==> src/rtl/sl_preceptron_pkg.sv <==
// Shared definitions for the perceptron layer.
// Contents: FSM state encoding, external weight address decode helpers
// (flat address = neuron*VECTOR_LENGTH + element), and saturation bounds for
// a signed accumulator of a given width.
package sl_preceptron_pkg;

    typedef enum logic [1:0] {
        ST_IDLE    = 2'd0,
        ST_LOAD    = 2'd1,
        ST_COMPUTE = 2'd2,
        ST_DONE    = 2'd3
    } state_t;

    function automatic logic addr_in_range(input logic [31:0] addr,
                                           input int unsigned neurons,
                                           input int unsigned vlen);
        return addr < (neurons * vlen);
    endfunction

    function automatic logic [31:0] addr_neuron(input logic [31:0] addr,
                                                input int unsigned vlen);
        return addr / vlen;
    endfunction

    function automatic logic [31:0] addr_elem(input logic [31:0] addr,
                                              input int unsigned vlen);
        return addr % vlen;
    endfunction

    // Largest / smallest value of a signed accumulator 'width' bits wide.
    function automatic logic signed [63:0] sat_max(input int unsigned width);
        return (64'sd1 <<< (width - 1)) - 64'sd1;
    endfunction

    function automatic logic signed [63:0] sat_min(input int unsigned width);
        return -(64'sd1 <<< (width - 1));
    endfunction

endpackage

==> src/rtl/sl_preceptron_wbank.sv <==
// Single-port weight RAM for one neuron, registered (1-cycle) read.
// Ports:
//   clk   - clock
//   en    - access enable
//   we    - write when en&we; otherwise en performs a read
//   addr  - element index
//   wdata - write data
//   rdata - read data, valid the cycle after a read access; holds otherwise
// Contents are not reset.
module sl_preceptron_wbank
    import sl_preceptron_pkg::*;
#(
    parameter int DEPTH = 64,
    parameter int WIDTH = 8,
    parameter int AW    = (DEPTH > 1) ? $clog2(DEPTH) : 1
) (
    input  logic             clk,
    input  logic             en,
    input  logic             we,
    input  logic [AW-1:0]    addr,
    input  logic [WIDTH-1:0] wdata,
    output logic [WIDTH-1:0] rdata
);

    logic [WIDTH-1:0] mem [DEPTH];

    always_ff @(posedge clk) begin
        if (en) begin
            if (we) begin
                mem[addr] <= wdata;
            end else begin
                rdata <= mem[addr];
            end
        end
    end

endmodule

==> src/rtl/sl_preceptron_layer.sv <==
// Perceptron layer: buffers one input vector, then dot-products it against
// NUM_NEURONS weight banks in parallel and compares each sum to a threshold.
// Ports:
//   clk, rst           - clock, synchronous active-high reset
//   in_valid/in_ready  - input beat handshake; in_data lane0 = lowest element
//   mem_wen/mem_ren    - external weight write/read (served only in IDLE)
//   mem_addr/mem_wdata - flat weight address (neuron*VECTOR_LENGTH+element), data
//   mem_rdata/rvalid   - read data, one cycle after an accepted read
//   mem_err            - one-cycle pulse for a rejected access
//   cfg_threshold      - per-neuron signed thresholds, sampled on COMPUTE entry
//   status_sum/fire    - per-neuron final sum and sum>=threshold, held
//   status_valid       - one-cycle pulse when status updates
//   busy               - high outside IDLE
//   dbg_state          - current FSM state (state_t encoding)
// Handshake: a beat transfers on a rising edge where in_valid && in_ready;
// in_ready depends only on state (high in IDLE and LOAD), never on in_valid.
// Build option: define SL_PRECEPTRON_SAT_EN for saturating (sticky per
// vector) accumulation; otherwise accumulation wraps two's-complement.
module sl_preceptron_layer
    import sl_preceptron_pkg::*;
#(
    parameter int DATA_IN_LANES  = 4,
    parameter int DATA_IN_WIDTH  = 8,
    parameter int WEIGHTS_WIDTH  = 8,
    parameter int VECTOR_LENGTH  = 64,
    parameter int NUM_NEURONS    = 4,
    parameter int SUM_WIDTH      = 24,
    parameter int MEM_ADDR_WIDTH = 16
) (
    input  logic                                 clk,
    input  logic                                 rst,
    input  logic                                 in_valid,
    output logic                                 in_ready,
    input  logic [DATA_IN_LANES*DATA_IN_WIDTH-1:0] in_data,
    input  logic                                 mem_wen,
    input  logic                                 mem_ren,
    input  logic [MEM_ADDR_WIDTH-1:0]            mem_addr,
    input  logic [WEIGHTS_WIDTH-1:0]             mem_wdata,
    output logic [WEIGHTS_WIDTH-1:0]             mem_rdata,
    output logic                                 mem_rvalid,
    output logic                                 mem_err,
    input  logic [NUM_NEURONS*SUM_WIDTH-1:0]     cfg_threshold,
    output logic [NUM_NEURONS*SUM_WIDTH-1:0]     status_sum,
    output logic [NUM_NEURONS-1:0]               status_fire,
    output logic                                 status_valid,
    output logic                                 busy,
    output logic [1:0]                           dbg_state
);

    localparam int BEATS = VECTOR_LENGTH / DATA_IN_LANES;
    localparam int EW    = (VECTOR_LENGTH > 1) ? $clog2(VECTOR_LENGTH) : 1;
    localparam int BW    = (BEATS > 1) ? $clog2(BEATS) : 1;
    localparam int NW    = (NUM_NEURONS > 1) ? $clog2(NUM_NEURONS) : 1;
    localparam int CW    = $clog2(VECTOR_LENGTH + 1);
    localparam int PW    = DATA_IN_WIDTH + WEIGHTS_WIDTH;

    state_t                            state_q, state_d;
    logic [BW-1:0]                     beat_q;
    logic [CW-1:0]                     issue_q;
    logic                              acc_v_q;
    logic [EW-1:0]                     acc_idx_q;
    logic [NW-1:0]                     rd_nrn_q;
    logic signed [DATA_IN_WIDTH-1:0]   vbuf_q [VECTOR_LENGTH];
    logic signed [SUM_WIDTH-1:0]       acc_q  [NUM_NEURONS];
    logic signed [SUM_WIDTH-1:0]       acc_d  [NUM_NEURONS];
    logic signed [SUM_WIDTH-1:0]       thr_q  [NUM_NEURONS];
    logic signed [PW-1:0]              prod   [NUM_NEURONS];
    logic signed [SUM_WIDTH-1:0]       prod_ext [NUM_NEURONS];

    logic                              bank_en    [NUM_NEURONS];
    logic                              bank_we    [NUM_NEURONS];
    logic [EW-1:0]                     bank_addr  [NUM_NEURONS];
    logic [WEIGHTS_WIDTH-1:0]          bank_rdata [NUM_NEURONS];

    logic          beat_acc, issuing, last_acc, enter_compute;
    logic          mem_req, mem_ok;
    logic [NW-1:0] ext_nrn;
    logic [EW-1:0] ext_elem;

    assign in_ready  = (state_q == ST_IDLE) || (state_q == ST_LOAD);
    assign busy      = (state_q != ST_IDLE);
    assign dbg_state = state_q;
    assign beat_acc  = in_valid && in_ready;
    // One read per COMPUTE cycle until every element has been issued.
    assign issuing   = (state_q == ST_COMPUTE) && (issue_q < CW'(VECTOR_LENGTH));
    assign last_acc  = acc_v_q && (acc_idx_q == EW'(VECTOR_LENGTH - 1));

    assign mem_req  = mem_wen || mem_ren;
    assign mem_ok   = mem_req && (state_q == ST_IDLE) &&
                      addr_in_range(32'(mem_addr), NUM_NEURONS, VECTOR_LENGTH);
    assign ext_nrn  = NW'(addr_neuron(32'(mem_addr), VECTOR_LENGTH));
    assign ext_elem = EW'(addr_elem(32'(mem_addr), VECTOR_LENGTH));
    assign mem_rdata = bank_rdata[rd_nrn_q];

    always_comb begin
        state_d = state_q;
        case (state_q)
            ST_IDLE:    if (beat_acc) state_d = (BEATS == 1) ? ST_COMPUTE : ST_LOAD;
            ST_LOAD:    if (beat_acc && (beat_q == BW'(BEATS - 1))) state_d = ST_COMPUTE;
            ST_COMPUTE: if (last_acc) state_d = ST_DONE;
            ST_DONE:    state_d = ST_IDLE;
            default:    state_d = ST_IDLE;
        endcase
    end

    assign enter_compute = (state_q != ST_COMPUTE) && (state_d == ST_COMPUTE);

    // Bank port mux: COMPUTE owns all banks; in IDLE the addressed bank
    // serves the external access. The two never overlap.
    always_comb begin
        for (int n = 0; n < NUM_NEURONS; n++) begin
            bank_en[n]   = 1'b0;
            bank_we[n]   = 1'b0;
            bank_addr[n] = EW'(issue_q);
            if (issuing) begin
                bank_en[n] = 1'b1;
            end else if (mem_ok && (ext_nrn == NW'(n))) begin
                bank_en[n]   = 1'b1;
                bank_we[n]   = mem_wen;
                bank_addr[n] = ext_elem;
            end
        end
    end

    for (genvar g = 0; g < NUM_NEURONS; g++) begin : g_bank
        sl_preceptron_wbank #(
            .DEPTH (VECTOR_LENGTH),
            .WIDTH (WEIGHTS_WIDTH),
            .AW    (EW)
        ) u_wbank (
            .clk   (clk),
            .en    (bank_en[g]),
            .we    (bank_we[g]),
            .addr  (bank_addr[g]),
            .wdata (mem_wdata),
            .rdata (bank_rdata[g])
        );
    end

`ifdef SL_PRECEPTRON_SAT_EN
    localparam logic signed [SUM_WIDTH-1:0] SUM_MAX = SUM_WIDTH'(sat_max(SUM_WIDTH));
    localparam logic signed [SUM_WIDTH-1:0] SUM_MIN = SUM_WIDTH'(sat_min(SUM_WIDTH));
    logic [NUM_NEURONS-1:0]    sat_q, sat_d;
    logic signed [SUM_WIDTH:0] wide [NUM_NEURONS];
`endif

    // Multiply-accumulate on the weight returned for element acc_idx_q.
    always_comb begin
`ifdef SL_PRECEPTRON_SAT_EN
        sat_d = sat_q;
`endif
        for (int n = 0; n < NUM_NEURONS; n++) begin
            prod[n]     = PW'(vbuf_q[acc_idx_q]) * PW'($signed(bank_rdata[n]));
            prod_ext[n] = SUM_WIDTH'(prod[n]);
`ifdef SL_PRECEPTRON_SAT_EN
            wide[n]  = (SUM_WIDTH+1)'(acc_q[n]) + (SUM_WIDTH+1)'(prod_ext[n]);
            acc_d[n] = acc_q[n];
            // Once clamped, a neuron holds its bound for the rest of the vector.
            if (!sat_q[n]) begin
                if (wide[n][SUM_WIDTH] != wide[n][SUM_WIDTH-1]) begin
                    sat_d[n] = 1'b1;
                    acc_d[n] = wide[n][SUM_WIDTH] ? SUM_MIN : SUM_MAX;
                end else begin
                    acc_d[n] = wide[n][SUM_WIDTH-1:0];
                end
            end
`else
            acc_d[n] = acc_q[n] + prod_ext[n];
`endif
        end
    end

`ifdef SL_PRECEPTRON_SAT_EN
    always_ff @(posedge clk) begin
        if (rst || enter_compute) begin
            sat_q <= '0;
        end else if (acc_v_q) begin
            sat_q <= sat_d;
        end
    end
`endif

    // Vector buffer holds data only; it needs no reset.
    always_ff @(posedge clk) begin
        if (beat_acc) begin
            for (int l = 0; l < DATA_IN_LANES; l++) begin
                vbuf_q[EW'(int'(beat_q) * DATA_IN_LANES + l)] <=
                    in_data[l*DATA_IN_WIDTH +: DATA_IN_WIDTH];
            end
        end
    end

    always_ff @(posedge clk) begin
        if (rst) begin
            state_q      <= ST_IDLE;
            beat_q       <= '0;
            issue_q      <= '0;
            acc_v_q      <= 1'b0;
            acc_idx_q    <= '0;
            rd_nrn_q     <= '0;
            mem_rvalid   <= 1'b0;
            mem_err      <= 1'b0;
            status_valid <= 1'b0;
            status_sum   <= '0;
            status_fire  <= '0;
            for (int n = 0; n < NUM_NEURONS; n++) begin
                acc_q[n] <= '0;
                thr_q[n] <= '0;
            end
        end else begin
            state_q      <= state_d;
            mem_err      <= mem_req && !mem_ok;
            mem_rvalid   <= mem_ok && mem_ren && !mem_wen;
            status_valid <= 1'b0;
            if (mem_ok) rd_nrn_q <= ext_nrn;

            if (beat_acc) begin
                beat_q <= (state_d == ST_COMPUTE) ? '0 : beat_q + BW'(1);
            end

            // Read pipeline: acc_v_q/acc_idx_q tag the bank data arriving next.
            acc_v_q   <= issuing;
            acc_idx_q <= EW'(issue_q);
            if (issuing) issue_q <= issue_q + CW'(1);

            if (enter_compute) begin
                issue_q <= '0;
                for (int n = 0; n < NUM_NEURONS; n++) begin
                    acc_q[n] <= '0;
                    thr_q[n] <= cfg_threshold[n*SUM_WIDTH +: SUM_WIDTH];
                end
            end else if (acc_v_q) begin
                for (int n = 0; n < NUM_NEURONS; n++) acc_q[n] <= acc_d[n];
            end

            if (state_q == ST_DONE) begin
                status_valid <= 1'b1;
                for (int n = 0; n < NUM_NEURONS; n++) begin
                    status_sum[n*SUM_WIDTH +: SUM_WIDTH] <= acc_q[n];
                    status_fire[n] <= (acc_q[n] >= thr_q[n]);
                end
            end
        end
    end

endmodule
==> config.mk <==
export PLATFORM = asap7
export DESIGN_NAME = sl_preceptron_layer
export DESIGN_NICKNAME = d
export VERILOG_FILES = /design/src/rtl/sl_preceptron_pkg.sv /design/src/rtl/sl_preceptron_wbank.sv /design/src/rtl/sl_preceptron_layer.sv
export SDC_FILE = /design/constraint.sdc
export NUM_CORES = 2
export LEC_CHECK = 0
export BUFFER_PORTS_ARGS = -buffer_cell BUFx3_ASAP7_75t_R
export CORE_MARGIN = 1
export CORE_UTILIZATION = 45
export CORNER = BC
export DETAILED_ROUTE_END_ITERATION = 10
export GPL_ROUTABILITY_DRIVEN = 0
export GPL_TIMING_DRIVEN = 0
export PLACE_DENSITY = 0.65
export SKIP_CTS_REPAIR_TIMING = 1
export SLEW_MARGIN = 20
export SYNTH_ARGS = -nofsm -noshare
export SYNTH_HDL_FRONTEND = slang
export SYNTH_HIERARCHICAL = 1
export SYNTH_MINIMUM_KEEP_SIZE = 0
export SYNTH_SLANG_ARGS = --single-unit
==> constraint.sdc <==
# times in ps, capacitances in fF
create_clock -name clk -period 2930 [get_ports clk]
set_clock_uncertainty 20 [all_clocks]
set_input_delay 439.5 -clock clk [delete_from_list [all_inputs] [get_ports clk]]
set_output_delay 439.5 -clock clk [all_outputs]
set_load 0.5 [all_outputs]
# After elaboration in Yosys (flattened, before gate mapping)
# Memories as Yosys holds them, arrays and structs flattened. A register that Yosys moved wholly into a read port is not among the register bits.
# Index checks and enable logic that the tools add are counted.
op_classes:
  mux: 69
  reduce_logical: 26
  magnitude_cmp: 7
  multipliers: 4
  add_sub_neg: 9
  eq_ne: 10
  bitwise: 17
ops:
  columns: ["operator", "count"]
  rows:
  - ["24-bit 2-to-1 mux", 12]
  - ["24-bit by 16-bit adder with 24-bit output", 4]
  - ["24-bit greater-or-equal comparator", 4]
  - ["8-bit by 8-bit multiplier with 16-bit output", 4]
  - ["6-bit 2-to-1 mux", 9]
  - ["1-bit 2-to-1 mux", 40]
  - ["8-bit binary-select mux with 2-bit select", 1]
  - ["16-bit by 9-bit less-than comparator with 1-bit output (second input constant)", 1]
  - ["8-bit 2-to-1 mux", 2]
  - ["1-bit logical AND", 14]
  - ["6-bit by 2-bit adder with 6-bit output (second input constant)", 2]
  - ["1-bit bitwise OR", 12]
  - ["2-bit == test (second input constant)", 5]
  - ["2-bit one-hot mux with 4 select lines", 1]
  - ["2-bit AND reduction", 4]
  - ["7-bit by 1-bit adder with 7-bit output (second input constant)", 1]
  - ["7-bit less-than comparator (second input constant)", 1]
  - ["6-bit by 1-bit adder with 6-bit output (second input constant)", 1]
  - ["6-bit == test (second input constant)", 1]
  - ["2-bit 2-to-1 mux", 3]
  - ["4-bit by 1-bit adder with 4-bit output (second input constant)", 1]
  - ["2-bit by 1-bit == test with 1-bit output (second input constant)", 2]
  - ["4-bit == test (second input constant)", 1]
  - ["2-bit logical NOT", 2]
  - ["other kinds (9)", 14]
totals:
  in_bits: 157
  reg_bits: 125
  memories: 7
  mem_bits_rw: 2752
  out_inout_bits: 115
mem_list:
  columns: ["memory", "words", "width", "rd", "rd_ports_with_merged_regs", "wr", "line", "text"]
  rows:
  - ["g_bank[0].u_wbank.mem", 64, 8, 1, 1, 1, "sl_preceptron_wbank.sv:25", "logic [WIDTH-1:0] mem [DEPTH];"]
  - ["g_bank[1].u_wbank.mem", 64, 8, 1, 1, 1, "sl_preceptron_wbank.sv:25", null]
  - ["g_bank[2].u_wbank.mem", 64, 8, 1, 1, 1, "sl_preceptron_wbank.sv:25", null]
  - ["g_bank[3].u_wbank.mem", 64, 8, 1, 1, 1, "sl_preceptron_wbank.sv:25", null]
  - ["vbuf_q", 64, 8, 1, 1, 4, "sl_preceptron_layer.sv:63", "logic signed [DATA_IN_WIDTH-1:0] vbuf_q [VECTOR_LENGTH];"]
  - ["acc_q", 4, 24, 4, 0, 4, "sl_preceptron_layer.sv:64", "logic signed [SUM_WIDTH-1:0] acc_q [NUM_NEURONS];"]
  - ["+1 memories", null, null, null, null, null, null, null]

# Depth between registers and ports, before layout
depth:
  depth_word: 13
  depth_mapped: 43

# Cells and area by module
# The synthesis kept the hierarchy.
by_module_without_submodules:
  columns: ["mod", "seq_area_each_um2", "instances", "cells_each", "area_each_um2"]
  rows:
  - ["sl_preceptron_wbank", 151.632, 4, 2696, 350.416]
  - ["sl_preceptron_layer", 241.736, 1, 6383, 794.231]

# Worst setup path before layout
# No wires, ideal clock.
synth_path:
  path_kind: "flip-flop to flip-flop"
  start: "reg acc_idx_q[0]"
  end: "mem acc_q[3][22]"
  synth_period_minus_slack_ps: 1017.6
  setup_time_ps: 9.0
  arrival_ps: 988.6
  path_stages_with_launch: 40
  setup_slack_ps: 1912.4
  n_path_buf: 11
  t_required_ps: 2901.0
  path_cell_list: "DFFHQNx1 BUFx3 BUFx6f BUFx2 BUFx3 BUFx3 BUFx3 BUFx2 BUFx2 BUFx3 OA211x2 OR4x1 AO21x1 AO21x1 BUFx2 BUFx2 NAND2x1 FAx1 [4 not listed] NOR2x1 NOR2x1 FAx1 AND2x2 OR4x1 OA211x2 AO221x1 AO221x1 AO32x1 AO221x1 OA211x2 OR4x1 OA211x2 OA21x2 AOI221x1 AOI221x1 AND3x1 OR3x1"
synth_lines:
  columns: ["element", "line", "text"]
  rows:
  - ["start, declared", "sl_preceptron_layer.sv:61", "logic [EW-1:0] acc_idx_q;"]
  - ["start signal, assigned", "sl_preceptron_layer.sv:223", "acc_idx_q <= EW'(issue_q);"]
  - ["end, declared", "sl_preceptron_layer.sv:64", null]

==> run metrics <==
status=finished clean; largest net degree at the start of global routing=27; wire length per cell=4.046 um; count leader, synth=DFFHQNx1; Final min period=1220 ps; GRT Overall Usage=16.49%; Critical Path End Type=flop; syn avg cell area=0.1279 um2; first-pass GRT wire length=roughly 100000 um; fin. max-slew vios=0; Max-cap violations=0; Area contributors post-synth=DFFHQNx1 39%, AO21x1 9.7%, NOR2x1 8.0%; Syn-to-layout area delta=6.255%; Cells after Synth=17170; CTS clk-pin slew, worst paths=15 ps; vias in the first global route=roughly 140k; Initial Util=45.15%; crit-path max cell delay=67 ps; final hold vios=0; RSZ-0062 raised after global routing=no; setup TNS=0 ps; clk root buf=BUFx16f; # diodes=0; Cell Rows=258; gr ovfl total=0; Setup CP Type=flop to flop; Pre-antenna DRT Iters=7; crit start category=flop; Num CTS Buffers=160; Worst Tran Pin Value=between 100 and 150 ps; Layout Utilization=47.97%; final WL=about 75000 um; post-synthesis sequential area ratio=38.63%; core region area=0.004864 mm2; Die ar.=0.005163 mm2; Remaining DRCs=0; slew margin rel.=53.45%; CTS sink cnt=2909; share of layout cells above drive strength 1=30.07%; crit path max fanout=10; cell area after synthesis=approximately 0.0022 mm2; I/O pins=approximately 270; arrival time worst endpoint=1301 ps; Skew-Pair Late Insertion Delay=107 ps; YS warnings=36; final setup vio count=0; post-DR vias/cell=between 9 and 10; flop and latch count out of synthesis=2909; Longest Clk Path Bufs=4; IO Port Bufs=262; cell accounting for the most synthesized area=DFFHQNx1; Leakage=between 1.5 and 2 uW; DRT iter0 DRCs=approximately 4600; pwr/cell area=2776 mW/mm2; post-synthesis cell type count=55; final worst-path cycle share=between 40% and 50%; die extent in x=between 70 and 80 um; max frequency=between 0.8 and 0.9 GHz; Die Span Y=just over 70 um; syn_nets=17640; routed vias=roughly 170k; ys async rst share=0%; H-tree depth=4; fillers=24470; Final nets=18070; worst endpoint required time=~3000 ps; worst hold margin=16.48 ps; Detail Placement HPWL=about 53000 um; Slowest-stage cell, CP=FAx1; Tot Pwr=6477 uW; HP Class=flop to flop; Max VDD drop=3.453 mV; Main synth FF type=DFFHQNx1; post-synth top area share=38.63%; top cells by count, synth=2909 x DFFHQNx1, 2433 x AO21x1, 2000 x NOR2x1; DRT antenna net count=0; CTS tree=done
-- kinds of logic after synthesis --
logic type	Yosys count	share of synthesized area [%]
simple gates	5418	22.00
xor+xnor	392	2.868
fa+ha+maj	419	3.563
compound gates	5197	24.96
flops	2909	38.63
buf+inv	2832	7.974
-- stage by stage --
stage               std cells  instance area (um2)  setup WS, ps
detailed placement      18210                 2241          1726
global route            18490                 2333          1692
floorplan               17170                 2196          1912
finish                  18490                 2333          1710
global placement        18210                 2241          1731
CTS                     18490                 2333          1732
-- power breakdown --
group | internal [uW] | switching [uW]
Sequential | 1550 | 27.7
Clock | 862 | 586
Combinational | 1830 | 1610
Total | 4250 | 2230
-- final timing paths --
kind	cells after the start	endpoint	from	slack (ps)
hold reg to reg	1	g_bank[0].u_wbank/mem[24][6]	g_bank[0].u_wbank/mem[24][6]	16
setup reg to reg	38	acc_q[3][22]	acc_idx_q[0]	1710
hold / removal	1	g_bank[0].u_wbank/mem[24][6]	g_bank[0].u_wbank/mem[24][6]	16
setup / recovery	38	acc_q[3][22]	acc_idx_q[0]	1710
-- sequential cells by signal, indices dropped and copies added, names as in the netlist --
register and cells:
mem_err 1, status_valid 1, status_sum 96, mem_rvalid 1, status_fire 4, acc_v_q 1
acc_q 96, acc_idx_q 6, g_bank.u_wbank/rdata 32, rd_nrn_q 2, g_bank.u_wbank/mem 2048, vbuf_q 512
issue_q 7, dbg_state 2, beat_q 4, thr_q 96
-- critical path, delay by kind of cell (launching register included) --
family                     cells  cell delay (ps)
adders and majority gates      5              248
buffers and inverters         14              378
DFF                            1               43
AOI/OAI and AO/OA             13              342
and+or+nand+nor                6              145
-- layout by cell type, fill, tap and decap left out, drive strengths merged, types with 31 or more instances in the layout --
cell type  count
NAND2       1723
OA31          43
AO32          60
OA222         50
AND3         367
OAI22        116
AND4          42
OA21        1051
NOR2        2001
AO21        2437
DFFHQN      2909
AO222         42
XNOR2        283
INV         1464
AO33          31
OR4          160
OR2          301
MAJ          100
FA           319
AND2         631
XOR2         109
AO22         151
OAI21        190
OA211        637
AO221        145
AOI21         85
AOI211        72
OA22          55
BUF         1904
OR3          155
-- routing by layer --
| layer | track usage (%) | routed length [um] | share of wire [%] | vias to the layer above |
|---|---|---|---|---|
| M1 | - | - | - | 57220 |
| M2 | 38.92 | 25970 | 35 | 94420 |
| M3 | 31.50 | 33650 | 45 | 15210 |
| M4 | 7.625 | 12960 | 17 | 1368 |
| M5 | 2.877 | 2141 | 2.9 | 90 |
| M6 | 0.03544 | 80 | 0.11 | 12 |
| M7 | 0.05820 | 33 | 0.044 | - |
-- final cells by class --
cell class                      count  area (um2)  area share (%)
Clock buffer                      245       84.01           3.601
Tap cell                          776       22.63          0.9698
Multi-Input combinational cell  11430        1173           50.25
Sequential cell                  2909       848.3           36.36
Buffer                           1397       111.9           4.798
Clock inverter                     43       7.800          0.3343
Timing Repair Buffer              262       22.92          0.9823
Inverter                         1435       63.16           2.707
Power figures use the tool's default switching activity.
